$ cat src/rtl/evb_pkg.sv
// evb_pkg: shared FSM state encoding, response status codes and a ceil-log2 sizing helper for the EVB arbiter
package evb_pkg;
  typedef enum logic [2:0] {S_IDLE, S_GRANT, S_ISSUE, S_WAIT, S_ABORT, S_RESP} state_t;
  localparam logic [31:0] STATUS_RESET   = 32'hFFFF_FFFF;
  localparam logic [31:0] STATUS_TIMEOUT = 32'hFFFF_FFFE;
  localparam logic [31:0] STATUS_BADARG  = 32'hFFFF_FFFD;
  function automatic int log2(input int v);
    int r;
    r = 1;
    for (int i = 1; i < 31; i++) if ((1 << i) < v) r = i + 1;
    return r;
  endfunction
endpackage

$ cat src/rtl/evb_rr_pick.sv
// evb_rr_pick: combinational round-robin first-one finder; in req, rr_ptr; out grant_idx (first set bit at/after rr_ptr, wrapping), any
module evb_rr_pick import evb_pkg::*; #(
  parameter int NUM_REQ = 4
) (
  input  logic [NUM_REQ-1:0]         req,
  input  logic [log2(NUM_REQ)-1:0]   rr_ptr,
  output logic [log2(NUM_REQ)-1:0]   grant_idx,
  output logic                       any
);
  localparam int IW = log2(NUM_REQ);
  always_comb begin
    any = |req;
    grant_idx = '0;
    for (int i = NUM_REQ - 1; i >= 0; i--) begin
      logic [IW-1:0] j;
      j = IW'((int'(rr_ptr) + i) % NUM_REQ);
      if (req[j]) grant_idx = j;
    end
  end
endmodule

$ cat src/rtl/evb_arbiter.sv
// evb_arbiter: round-robin share of one EVB engine; in clk, rst (sync active-low), req/req_A/req_b/req_x, done_evb/evb_result/evb_status; out ack, rsp_valid/rsp_result/rsp_status, busy, start_evb, rst_instr, A/b/x_b
module evb_arbiter import evb_pkg::*; #(
  parameter int NUM_REQ = 4,
  parameter int TIMEOUT = 4096
) (
  input  logic                    clk,
  input  logic                    rst,
  input  logic [NUM_REQ-1:0]      req,
  input  logic [3*NUM_REQ-1:0]    req_A,
  input  logic [5*NUM_REQ-1:0]    req_b,
  input  logic [16*NUM_REQ-1:0]   req_x,
  output logic [NUM_REQ-1:0]      ack,
  output logic [NUM_REQ-1:0]      rsp_valid,
  output logic [31:0]             rsp_result,
  output logic [31:0]             rsp_status,
  output logic                    busy,
  output logic                    start_evb,
  output logic                    rst_instr,
  output logic [2:0]              A,
  output logic [4:0]              b,
  output logic [15:0]             x_b,
  input  logic                    done_evb,
  input  logic [31:0]             evb_result,
  input  logic [31:0]             evb_status
);
  localparam int IW = log2(NUM_REQ);
  localparam int TW = log2(TIMEOUT);
  state_t state, nxt;
  logic [IW-1:0] idx, rr_ptr, pick;
  logic [TW-1:0] timer;
  logic any;
  logic [NUM_REQ-1:0] sel;
  logic [NUM_REQ-1:0][2:0] a_v;
  logic [NUM_REQ-1:0][4:0] b_v;
  logic [NUM_REQ-1:0][15:0] x_v;
  evb_rr_pick #(.NUM_REQ(NUM_REQ)) u_pick (
    .req(req),
    .rr_ptr(rr_ptr),
    .grant_idx(pick),
    .any(any)
  );
  always_comb begin
    a_v = req_A;
    b_v = req_b;
    x_v = req_x;
    sel = NUM_REQ'(1) << idx;
    nxt = state == S_IDLE  ? (any ? S_GRANT : S_IDLE) :
          state == S_GRANT ? (b == '0 ? S_RESP : S_ISSUE) :
          state == S_ISSUE ? S_WAIT :
          state == S_WAIT  ? (done_evb ? S_RESP : timer == TW'(TIMEOUT - 1) ? S_ABORT : S_WAIT) :
          state == S_ABORT ? S_RESP : S_IDLE;
    ack = state == S_GRANT ? sel : '0;
    rsp_valid = state == S_RESP ? sel : '0;
    busy = state != S_IDLE;
    start_evb = state == S_ISSUE;
    rst_instr = state != S_ABORT;
  end
  always_ff @(posedge clk) begin
    if (!rst) begin
      state <= S_IDLE;
      idx <= '0;
      rr_ptr <= '0;
      timer <= '0;
      A <= '0;
      b <= '0;
      x_b <= '0;
      rsp_result <= '0;
      rsp_status <= STATUS_RESET;
    end else begin
      state <= nxt;
      timer <= state == S_WAIT ? timer + 1'b1 : '0;
      if (state == S_IDLE && any) begin
        idx <= pick;
        A <= a_v[pick];
        b <= b_v[pick];
        x_b <= x_v[pick];
      end
      if (state == S_GRANT && b == '0) begin
        rsp_result <= '0;
        rsp_status <= STATUS_BADARG;
      end
      if (state == S_WAIT && done_evb) begin
        rsp_result <= evb_result;
        rsp_status <= evb_status;
      end
      if (state == S_ABORT) begin
        rsp_result <= '0;
        rsp_status <= STATUS_TIMEOUT;
      end
      if (state == S_RESP) rr_ptr <= idx == IW'(NUM_REQ - 1) ? '0 : idx + 1'b1;
    end
  end
endmodule
$ cat config.mk
export PLATFORM = ihp-sg13g2
export DESIGN_NAME = evb_arbiter
export DESIGN_NICKNAME = d
export VERILOG_FILES = /design/src/rtl/evb_pkg.sv /design/src/rtl/evb_rr_pick.sv /design/src/rtl/evb_arbiter.sv
export SDC_FILE = /design/constraint.sdc
export NUM_CORES = 1
export LEC_CHECK = 0
export ABC_AREA = 0
export BUFFER_PORTS_ARGS = -buffer_cell sg13g2_buf_2
export CORE_ASPECT_RATIO = 1.4
export CORE_UTILIZATION = 46
export CTS_CLUSTER_SIZE = 5
export DETAILED_ROUTE_END_ITERATION = 16
export HOLD_SLACK_MARGIN = 0.03
export PLACE_DENSITY = 0.76
export SLEW_MARGIN = 20
export SYNTH_ARGS = -nofsm -noshare
export SYNTH_HDL_FRONTEND = slang
export SYNTH_SLANG_ARGS = --single-unit
$ cat constraint.sdc
create_clock -name clk -period 1.8 [get_ports clk]
set_input_delay 0.09 -clock clk [delete_from_list [all_inputs] [get_ports clk]]
set_output_delay 0.09 -clock clk [all_outputs]
set_load 0.03 [all_outputs]
==> run_results.csv, run 1 <==
group,metric,value,unit
finish,fin_util,0.703,
pwr,p_leak,523,nW
placement,gp_congestion,0.628,
worst_setup_path,path_max_fanout,8,
route,viasPerCell,5.56,
finish,n_antenna_cell,0,
floorplanning,core_region_area,0.0219,mm²
clock_network,cts-root-buf,"buf_8",
logic_synthesis,synth_cells,619,
floorplanning,start_util,0.469,
worst_setup_path,ff2ff_setup_slack,280,ps
finish,nFillCells,1016,
sta,hold_viol_final,0,
route,dr_total_vias,6104,
route,wirelength,30.0,mm
min_path,worstHoldEndpoint,"b[2]",
status,violations,"fanout limit",
finish,layout-drive-gt1-share,0.286,
pwr,ir_worst_vdd,0.00620,V
min_path,hold_path.class,"input pin to register",
worst_setup_path,end_kind,"register",
sta,fanout_violations,1,
clock_network,clock-sinks,107,
logic_synthesis,ys_ff_latch,107,
sta,finalHoldWorstSlack,50.0,ps
finish,area_growth,49.8,%
worst_setup_path,critPathLaunchType,"register",
worst_setup_path,crit_type,"register to register",
pwr,p_per_area,509,mW/mm²
worst_setup_path,worstPathArrival,1660,ps
min_path,holdPathStages,3,
route,wl_metal4,1.11,mm
clock_network,cts_buffer_depth,2,
route,topRoutingLayerUsed,"Metal4",
logic_synthesis,yosysUniqueCellTypes,32,
logic_synthesis,yosysMostFrequentCell,"nor2_1",
worst_setup_path,worstPathRequired,1940,ps
sta,timing.setup.tns,0,ps
logic_synthesis,netlist_area,0.0103,mm²
global_routing,antenna_found_initial,0,
logic_synthesis,syn_area_per_cell,16.6,µm²
finish,num-nets-final,1261,
sta,fin_worst_skew,8.10,ps
sta,clock.fmax,659,MHz
logic_synthesis,yosys-top-cells-area,"dfrbpq_1 (51%), nor2_1 (8.4%), o21ai_1 (7.6%), a221oi_1 (3.8%), a22oi_1 (3.4%)",
clock_network,cts_tree,"done",
pwr,total_power,7.82,mW
route,first_pass_iters,5,
worst_setup_path,slowest_delay,310,ps
route,routedWlPerCell,27.3,µm
route,ant_nets,0,
clock_network,cts_buffers,17,
logic_synthesis,synth_area_leader_cell,"dfrbpq_1",
route,metal3_length,13.6,mm
logic_synthesis,synth_top_area_frac,0.511,
placement,place_hpwl,21.7,mm
sta,rsz0062_at_grt,"false",
sta,period_minus_slack,1520,ps
min_path,hold_path_startpoint,"req_b[17]",
clock_network,htree_num_levels,4,
run,max-cap-violations,0,
floorplanning,pin_count,266,
clock_network,clk_latency,300,ps
worst_setup_path,reg2reg_depth,6,
floorplanning,nWellTaps,0,
logic_synthesis,yosysSeqAreaShare,0.511,
global_routing,grt_pass1_wl,45.0,mm
placement,portBuffers,265,
clock_network,cts_resized,0,
sta,setup_viol,0,
floorplanning,rows,46,
worst_setup_path,path_cells,"nor2b_1 -> nand2_1 -> o21ai_1 -> buf_1 -> nor2_1 -> o21ai_1",
route,dr.first_iter.drc_count,341,
global_routing,first_global_vias,6234,
global_routing,grt_max_degree,17,
route,drt-metal2-wl,15.3,mm
floorplanning,fp.dieW,161,µm
clock_network,path_clk_slew,30,ps
worst_setup_path,r2r_end,"rsp_status[4]",
sta,drv_slew,0,
logic_synthesis,synthTopCellsByCount,"nor2_1 (118), dfrbpq_1 (107), o21ai_1 (86)",
global_routing,grt_usage,0.118,
worst_setup_path,path_common_cell,"o21ai_1",
worst_setup_path,slowest_stage,"o21ai_1",
sta,relSlewSlack,0.822,
sta,period_share,0.843,
global_routing,grt.overflow.total,0,
worst_setup_path,r2r_start,"state[0]",
route,post-route-drc-count,0,
floorplanning,fp.dieH,212,µm
sta,worst_pin_slew,446,ps
status,status,"finished with violations",
logic_synthesis,synth_top_flop_cell,"dfrbpq_1",
logic_synthesis,yosys_warnings,1,
floorplanning,dieArea,0.0341,mm²
==> cell families after synthesis <==
group | count (synthesis) | share of synthesized area
XOR/XNOR | 10 | 0.0142
buffers and inverters | 68 | 0.0561
other | 1 | 0.000708
AND/OR/NAND/NOR | 225 | 0.194
flip-flops | 107 | 0.511
AO/OA/AOI/OAI | 208 | 0.223
==> metrics by stage <==
step / worst slack, ps / area (µm²) / cells
finish: 283 / 15400 / 1097
global route: 158 / 15400 / 1097
CTS: 360 / 15300 / 1096
detailed placement: 317 / 13500 / 1007
global placement: 332 / 13500 / 1007
floorplan: 609 / 11000 / 725
==> worst max path at each step <==
stage | start | endpoint | slack [ps] | cells past startpoint
2_1_floorplan | state[1] | b[0] | 610 | 7
4_1_cts | state[1] | rsp_status[11] | 360 | 6
3_3_place_gp | req[0] | b[3] | 330 | 7
5_1_grt | state[0] | rsp_status[11] | 160 | 6
6_report | state[0] | rsp_status[4] | 280 | 6
3_5_place_dp | req[0] | b[3] | 320 | 7
==> placed cells by master (no fill, tap or decap), types with 5 or more instances in the layout <==
| cell type | count |
|---|---|
| xor2_1 | 5 |
| dlygate4sd3_1 | 68 |
| and3_1 | 26 |
| nand3_1 | 31 |
| buf_2 | 270 |
| a21o_1 | 25 |
| nor2b_1 | 9 |
| buf_1 | 70 |
| nor2_1 | 118 |
| o21ai_1 | 86 |
| dfrbpq_1 | 107 |
| nor3_1 | 7 |
| tiehi | 107 |
| inv_1 | 14 |
| buf_16 | 16 |
| a21oi_1 | 18 |
| a21oi_2 | 20 |
| xnor2_1 | 5 |
| a22oi_1 | 32 |
| a221oi_1 | 27 |
| nand2_1 | 12 |
==> report_power, final <==
part | switching [mW] | internal (mW)
Clock | 0.695 | 1.34
Sequential | 0.187 | 3.55
Combinational | 1.30 | 0.744
==> metal layers <==
| layer | vias to the layer above | track usage |
|---|---|---|
| Metal2 | 2792 | 0.300 |
| Metal4 | 0 | 0.00488 |
| Metal3 | 163 | 0.181 |
| Metal1 | 3149 | - |
| Metal5 | - | 0 |
==> timing repair <==
item	4_1_cts	5_1_grt
hold endpoints to repair	67	1
setup buffers	0	0
hold buffers	67	1
==> area by class of cell <==
type                       count  area, µm²  share of cell area
sequential                   107       5240               0.341
clock inverter                 5       27.2             0.00177
clock buffer                  17        749              0.0488
tie                          107        777              0.0505
multi-input combinational    443       4430               0.288
timing repair buffer         409       4090               0.266
inverter                       9       49.0             0.00319
==> worst max-delay path: cells and delay by family, from the launching register on <==
kind | cells | cell delay, ps
AOI/OAI and AO/OA | 2 | 470
buffers and inverters | 1 | 210
DFF | 1 | 250
and+or+nand+nor | 3 | 420
==> flip-flops by register name, summed over array words and instances, names as in the netlist <==
name	count
x_b	16
b	5
idx	2
state	3
timer	12
rr_ptr	2
A	3
rsp_result	32
rsp_status	32
No activity file was read; power rests on OpenSTA's default activity.
==> run 2: changes to the inputs <==
--- a/config.mk
+++ b/config.mk
@@ -5,14 +5,14 @@
 export SDC_FILE = /design/constraint.sdc
 export NUM_CORES = 1
 export LEC_CHECK = 0
-export ABC_AREA = 0
+export ABC_AREA = 1
 export BUFFER_PORTS_ARGS = -buffer_cell sg13g2_buf_2
 export CORE_ASPECT_RATIO = 1.4
-export CORE_UTILIZATION = 46
+export CORE_UTILIZATION = 45
 export CTS_CLUSTER_SIZE = 5
 export DETAILED_ROUTE_END_ITERATION = 16
 export HOLD_SLACK_MARGIN = 0.03
-export PLACE_DENSITY = 0.76
+export PLACE_DENSITY = 0.77
 export SLEW_MARGIN = 20
 export SYNTH_ARGS = -nofsm -noshare
 export SYNTH_HDL_FRONTEND = slang
==> constraint.sdc (replaced) <==
create_clock -name clk -period 1.3 [get_ports clk]
set_input_delay 0.065 -clock clk [delete_from_list [all_inputs] [get_ports clk]]
set_output_delay 0.065 -clock clk [all_outputs]
set_load 0.03 [all_outputs]
==> run 2 against run 1 <==
Compared with the run above:
- the flow finishes with violations (fanout limit, setup timing)
- utilization grew 2.5 points
- via count up 6.5%
- worst setup slack worse by 460 ps
- power grew 31%
- sequential power rose by 32%
- clock power increased by 37%
- clock skew fell by 1.4 ps
- die area up 5.1%
- global-route usage fell by 0.97 points
- final area rose by 9.1%
- combinational power grew 21%
- critical path depth increased by 8
==> run_results.csv, run 2 <==
group,metric,value,unit
clock_network,clock-sinks,107,
worst_setup_path,reg2reg_depth,14,
floorplanning,core_region_area,0.0230,mm²
logic_synthesis,synth_compound_area_frac,0.0943,
finish,layout_common_cells,"buf_2 (297), nor2_1 (150), tiehi (107), dfrbpq_1 (104), nand3_1 (76)",
route,routedWlPerCell,23.4,µm
logic_synthesis,synth_top_flop_cell,"dfrbpq_1",
sta,hold_viol_final,0,
floorplanning,start_util,0.463,
global_routing,antenna_found_initial,0,
finish,area_growth,57.2,%
clock_network,htree_num_levels,4,
pwr,switching_share,0.241,
worst_setup_path,ff2ff_setup_slack,-180,ps
floorplanning,fp.dieW,165,µm
route,dr_total_vias,6501,
sta,fin_worst_skew,6.68,ps
worst_setup_path,critPathLaunchType,"register",
floorplanning,pin_count,266,
global_routing,grt_pass1_wl,44.4,mm
logic_synthesis,synth_area_leader_cell,"dfrbpq_1",
finish,final_common_cell,"buf_2",
logic_synthesis,yosysUniqueCellTypes,26,
finish,top_regs,"rsp_result (32), rsp_status (32), x_b (16)",
placement,place_hpwl,22.2,mm
logic_synthesis,synth-simple-area-share,0.331,
placement,portBuffers,265,
finish,n_antenna_cell,0,
pwr,p_per_area,608,mW/mm²
worst_setup_path,path_max_fanout,8,
logic_synthesis,yosysSeqAreaShare,0.492,
floorplanning,nWellTaps,0,
clock_network,path_clk_slew,30,ps
pwr,total_power,10.2,mW
status,status,"finished with violations",
clock_network,clk_latency,300,ps
pwr,comb_power_share,0.244,
logic_synthesis,ys_ff_latch,107,
sta,rsz0062_at_grt,"true",
pwr,power_switching,2.46,mW
pwr,p_leak,531,nW
placement,dp.cells,1159,
logic_synthesis,synth_mux_area_frac,0,
sta,period_share,1.14,
pwr,seqPwrFrac,0.482,
finish,finalNonFillerCells,1258,
status,violations,"fanout limit, setup timing",
pwr,p_int,7.74,mW
global_routing,grt_max_degree,17,
worst_setup_path,worstPathArrival,1660,ps
logic_synthesis,yosysMostFrequentCell,"nor2_1",
route,viasPerCell,5.17,
logic_synthesis,synthXorXnorAreaFrac,0,
logic_synthesis,yosys-top-cells-area,"dfrbpq_1 (49%), nor2_1 (11%), nand3_1 (6.5%), o21ai_1 (5.4%), nand2_1 (3.4%)",
global_routing,grt_usage,0.108,
global_routing,grt.overflow.total,0,
global_routing,first_global_vias,6652,
sta,clock.fmax,676,MHz
sta,setup_viol,25,
floorplanning,fp.dieH,217,µm
sta,fin_ws,-180,ps
finish,layout-drive-gt1-share,0.327,
route,post-route-drc-count,0,
clock_network,cts-root-buf,"buf_8",
sta,period_minus_slack,1480,ps
floorplanning,rows,47,
worst_setup_path,r2r_start,"rr_ptr[0]",
route,dr.first_iter.drc_count,240,
placement,gp_congestion,0.596,
clock_network,cts_buffers,17,
logic_synthesis,syn_area_per_cell,14.6,µm²
pwr,ir_worst_vdd,0.00937,V
logic_synthesis,netlist_area,0.0107,mm²
route,first_pass_iters,4,
sta,relSlewSlack,0.927,
run,max-cap-violations,0,
worst_setup_path,crit_type,"register to register",
sta,worst_pin_slew,182,ps
worst_setup_path,crit_end,"b[4]",
floorplanning,dieArea,0.0359,mm²
logic_synthesis,synth_comb_area_leader,"simple AND/OR/NAND/NOR gates",
finish,num-nets-final,1422,
clock_network,cts_tree,"done",
worst_setup_path,cp-startpoint,"rr_ptr[0]",
worst_setup_path,worstPathRequired,1480,ps
worst_setup_path,r2r_end,"b[4]",
logic_synthesis,synthTopCellsByCount,"nor2_1 (160), dfrbpq_1 (107), nand3_1 (76)",
sta,timing.setup.tns,-3440,ps
route,wirelength,29.5,mm
finish,fin_util,0.728,
min_path,hold_path.class,"input pin to register",
logic_synthesis,synth_top_area_frac,0.492,
pwr,power.share.clock,0.274,
sta,fanout_violations,1,
clock_network,cts_buffer_depth,2,
worst_setup_path,end_kind,"register",
logic_synthesis,yosys_warnings,1,
route,ant_nets,0,
sta,drv_slew,0,
logic_synthesis,synth_cells,731,
## run 2: cell count changes in the layout (fill, tap and decap cells not counted), moves of 18 or more
| cell | previous run | this run |
|---|---|---|
| buf_2 | 270 | 297 |
| nor2_1 | 118 | 150 |
| buf_8 | 2 | 24 |
| a21o_1 | 25 | 1 |
| nand2b_1 | 3 | 40 |
| nor2_2 | 0 | 22 |
| and3_1 | 26 | 0 |
| a21oi_2 | 20 | 2 |
| nand2_1 | 12 | 42 |
| inv_1 | 14 | 56 |
| nand3b_1 | 1 | 24 |
| a221oi_1 | 27 | 0 |
| nand3_1 | 31 | 76 |
| o21ai_1 | 86 | 63 |
## run 2: cell type report
| class | count | area [µm²] |
|---|---|---|
| flip-flops and latches | 107 | 5250 |
| multi-input cells | 515 | 4650 |
| clock inverters | 5 | 27.2 |
| repair buffers | 451 | 4990 |
| tie cells | 107 | 777 |
| clock buffers | 17 | 749 |
| fillers | 1048 | 6260 |
| inverters | 56 | 328 |
## run 2: power groups by stage
stage	Combinational [mW]	Clock [mW]	Sequential, mW
after detailed placement	2.19	0	4.95
after CTS	2.40	2.83	4.92
final	2.49	2.79	4.92
after floorplan	1.05	0	5.18
after global routing	2.71	2.96	4.95
after global placement	2.17	0	4.95
## run 2: cell families (layout without fill, tap and decap cells)
group / after synthesis / in the layout
flops: 107 / 107
simple gates: 411 / 411
other cells: 1 / 107
buf+inv: 108 / 529
compound gates: 104 / 104
## run 2: metal layers
| metal | vias to the layer above | global-route usage | routed length [µm] |
|---|---|---|---|
| Metal5 | - | 0 | 2 |
| Metal4 | 2 | 0.00269 | 978 |
| Metal3 | 157 | 0.160 | 12200 |
| Metal2 | 2922 | 0.281 | 16300 |
| Metal1 | 3420 | - | - |
## run 2: critical path, stage by stage, from the launching register on
cell and delay [ps]:
dfrbpq_2 190, buf_8 80, o21ai_1 170, nand2_1 110, nand2_2 50, nand2_2 60
nand3_1 40, buf_4 100, buf_2 120, buf_8 100, nand3b_1 100, nand3_1 60
nand2_1 80, nor2_2 70, nor2_2 30
## run 2: timing repair
item / 4_1_cts / 5_1_grt
endpoints found under the hold margin: 65 / 0
pin swaps: 17 / 22
hold buffers: 64 / 0
resized for setup: 35 / 38
setup endpoints to repair: 25 / 89
setup buffers: 3 / 13
gates cloned: 0 / 0
## run 2: through the flow
step	worst slack, ps	hold slack [ps]	area, µm²
floorplan	5.35	180	11400
global placement	-89.3	257	14400
detailed placement	-148	263	14400
CTS	-85.5	42.9	16500
global route	-270	64.5	16800
finish	-180	65.9	16800
## run 2: how the worst min path moves through the flow
stage	startpoint	end	slack, ps	cells past startpoint
global placement	rst	x_b[5]	260	3
finish	evb_status[0]	rsp_status[0]	70	4
global route	evb_status[0]	rsp_status[0]	60	4
detailed placement	rst	x_b[5]	260	3
CTS	evb_status[0]	rsp_status[0]	40	4
floorplan	rst	rr_ptr[0]	180	2
==> run 3: changes to the inputs <==
--- a/config.mk
+++ b/config.mk
@@ -12,7 +12,7 @@
 export CTS_CLUSTER_SIZE = 5
 export DETAILED_ROUTE_END_ITERATION = 16
 export HOLD_SLACK_MARGIN = 0.03
-export PLACE_DENSITY = 0.77
+export PLACE_DENSITY = 0.78
 export SLEW_MARGIN = 20
 export SYNTH_ARGS = -nofsm -noshare
 export SYNTH_HDL_FRONTEND = slang
==> run 3 against run 2 <==
Compared with the run above:
- the flow still finishes with violations (fanout limit, setup timing)
- die area did not move
- largest cell class unchanged
- final cell count rose by 0.72%
- clock-buffer cell count did not move
- maximum frequency rose by 1.3%
- sequential cell count did not move
- power rose by 1.1%
==> run_results.csv, run 3 (synthesized netlist as in run 2, its figures left out) <==
group,metric,value,unit
sta,period_minus_slack,1460,ps
route,routedWlPerCell,23.0,µm
sta,rsz0062_at_grt,"true",
route,dr_total_vias,6541,
sta,fin_ws,-161,ps
floorplanning,dieArea,0.0359,mm²
sta,fanout_violations,1,
finish,multiInputGateArea,0.00466,mm²
finish,layout-drive-gt1-share,0.328,
global_routing,grt_max_degree,17,
floorplanning,pin_count,266,
placement,place_hpwl,21.9,mm
sta,worst_pin_slew,178,ps
worst_setup_path,slowest_stage,"dfrbpq_2",
global_routing,antenna_found_initial,0,
route,first_pass_iters,5,
finish,nFillCells,1016,
finish,n_antenna_cell,0,
floorplanning,start_util,0.463,
floorplanning,core_region_area,0.0230,mm²
worst_setup_path,crit_end,"x_b[8]",
clock_network,cts_tree,"done",
worst_setup_path,critPathLaunchType,"register",
floorplanning,rows,47,
route,dr.first_iter.drc_count,326,
worst_setup_path,r2r_end,"x_b[8]",
route,wl_metal4,1.22,mm
clock_network,path_clk_slew,30,ps
worst_setup_path,crit_type,"register to register",
worst_setup_path,slowest_delay,220,ps
worst_setup_path,cp-startpoint,"rr_ptr[0]",
finish,fin_util,0.735,
placement,place_ws,-167,ps
worst_setup_path,reg2reg_depth,15,
clock_network,cts_buffer_depth,2,
worst_setup_path,path_common_cell,"buf_8",
global_routing,grt_usage,0.106,
worst_setup_path,worstPathRequired,1490,ps
route,post-route-drc-count,0,
sta,setup_viol,24,
sta,hold_viol_final,0,
run,max-cap-violations,0,
worst_setup_path,path_cells,"buf_8 -> nand2_2 -> o21ai_1 -> nor2_2 -> nand2_2 -> nand3_1 -> buf_2 -> buf_8 -> buf_16 -> buf_8 -> nand3b_1 -> nand3_1 -> nand2_1 -> nor2_1 -> nor2_1",
finish,final_common_cell,"buf_2",
floorplanning,fp.dieH,217,µm
finish,layout_common_cells,"buf_2 (293), nor2_1 (147), tiehi (107), dfrbpq_1 (102), nand3_1 (76)",
route,drt-metal2-wl,15.8,mm
pwr,p_leak,532,nW
global_routing,grt.overflow.total,0,
worst_setup_path,end_kind,"register",
global_routing,first_global_vias,6580,
clock_network,clk_latency,300,ps
placement,portBuffers,265,
clock_network,cts-root-buf,"buf_8",
sta,fin_worst_skew,26.6,ps
route,wirelength,29.1,mm
pwr,p_per_area,609,mW/mm²
status,violations,"fanout limit, setup timing",
worst_setup_path,worstPathArrival,1650,ps
worst_setup_path,r2r_start,"rr_ptr[0]",
finish,num-nets-final,1431,
worst_setup_path,path_max_fanout,5,
sta,drv_slew,0,
sta,timing.setup.tns,-3060,ps
route,topRoutingLayerUsed,"Metal5",
worst_setup_path,ff2ff_setup_slack,-160,ps
sta,period_share,1.12,
route,ant_nets,0,
min_path,holdPathStages,4,
placement,gp_congestion,0.593,
sta,clock.fmax,685,MHz
min_path,hold_path.class,"input pin to register",
status,status,"finished with violations",
global_routing,grt_pass1_wl,43.6,mm
floorplanning,fp.dieW,165,µm
clock_network,clock-sinks,107,
finish,top_regs,"rsp_result (32), rsp_status (32), x_b (16)",
clock_network,cts_buffers,17,
sta,relSlewSlack,0.929,
clock_network,htree_num_levels,4,
route,viasPerCell,5.16,
floorplanning,nWellTaps,0,
finish,area_growth,58.7,%
finish,regArea,0.00525,mm²
route,metal3_length,12.1,mm
pwr,ir_worst_vdd,0.00877,V
run 3: what timing repair did:
item,CTS,global route
hold endpoints to repair,65,0
gates resized for setup,16,61
hold buffers,64,0
pin swaps,33,49
setup buffers,6,12
setup endpoints to repair,31,75
run 3: through the flow:
stage	area, µm²	hold WS [ps]	total power, mW	std cells
after global placement	14500	261	7.19	1164
final	16900	45.8	10.3	1267
after CTS	16500	32.8	10.2	1256
after detailed placement	14500	263	7.21	1164
after global routing	16900	34.5	10.7	1267
after floorplan	11400	180	6.24	837
run 3: cell type report:
| cell class | count | area share |
|---|---|---|
| tie | 107 | 0.0459 |
| clock inverter | 5 | 0.00161 |
| clock buffer | 17 | 0.0443 |
| timing repair buffer | 460 | 0.304 |
| inverter | 56 | 0.0188 |
| multi-input combinational | 515 | 0.275 |
| sequential | 107 | 0.310 |
run 3: critical path, delay by kind of cell, from the launching register on:
kind / cells / cell delay (ps)
AND/OR/NAND/NOR: 9 / 530
AO/OA/AOI/OAI: 1 / 140
flip-flops: 1 / 220
buffers and inverters: 5 / 470
run 3: how the worst min path moves through the flow:
stage	start	end	slack [ps]
global route	evb_status[0]	rsp_status[0]	30
floorplan	rst	rr_ptr[0]	180
detailed placement	evb_result[13]	rsp_result[13]	260
global placement	evb_result[11]	rsp_result[11]	260
CTS	evb_status[0]	rsp_status[0]	30
finish	evb_status[0]	rsp_status[0]	50
run 3: power by group:
| part | switching, mW | total (mW) | internal (mW) |
|---|---|---|---|
| clock | 0.940 | 2.79 | 1.85 |
| combinational | 1.41 | 2.61 | 1.19 |
| sequential | 0.137 | 4.91 | 4.77 |
| total | 2.49 | 10.3 | 7.82 |
run 3: layer usage:
metal	GRT usage	up-vias
Metal1	-	3437
Metal2	0.277	2936
Metal3	0.156	166
Metal4	0.00281	2
Metal5	0	-
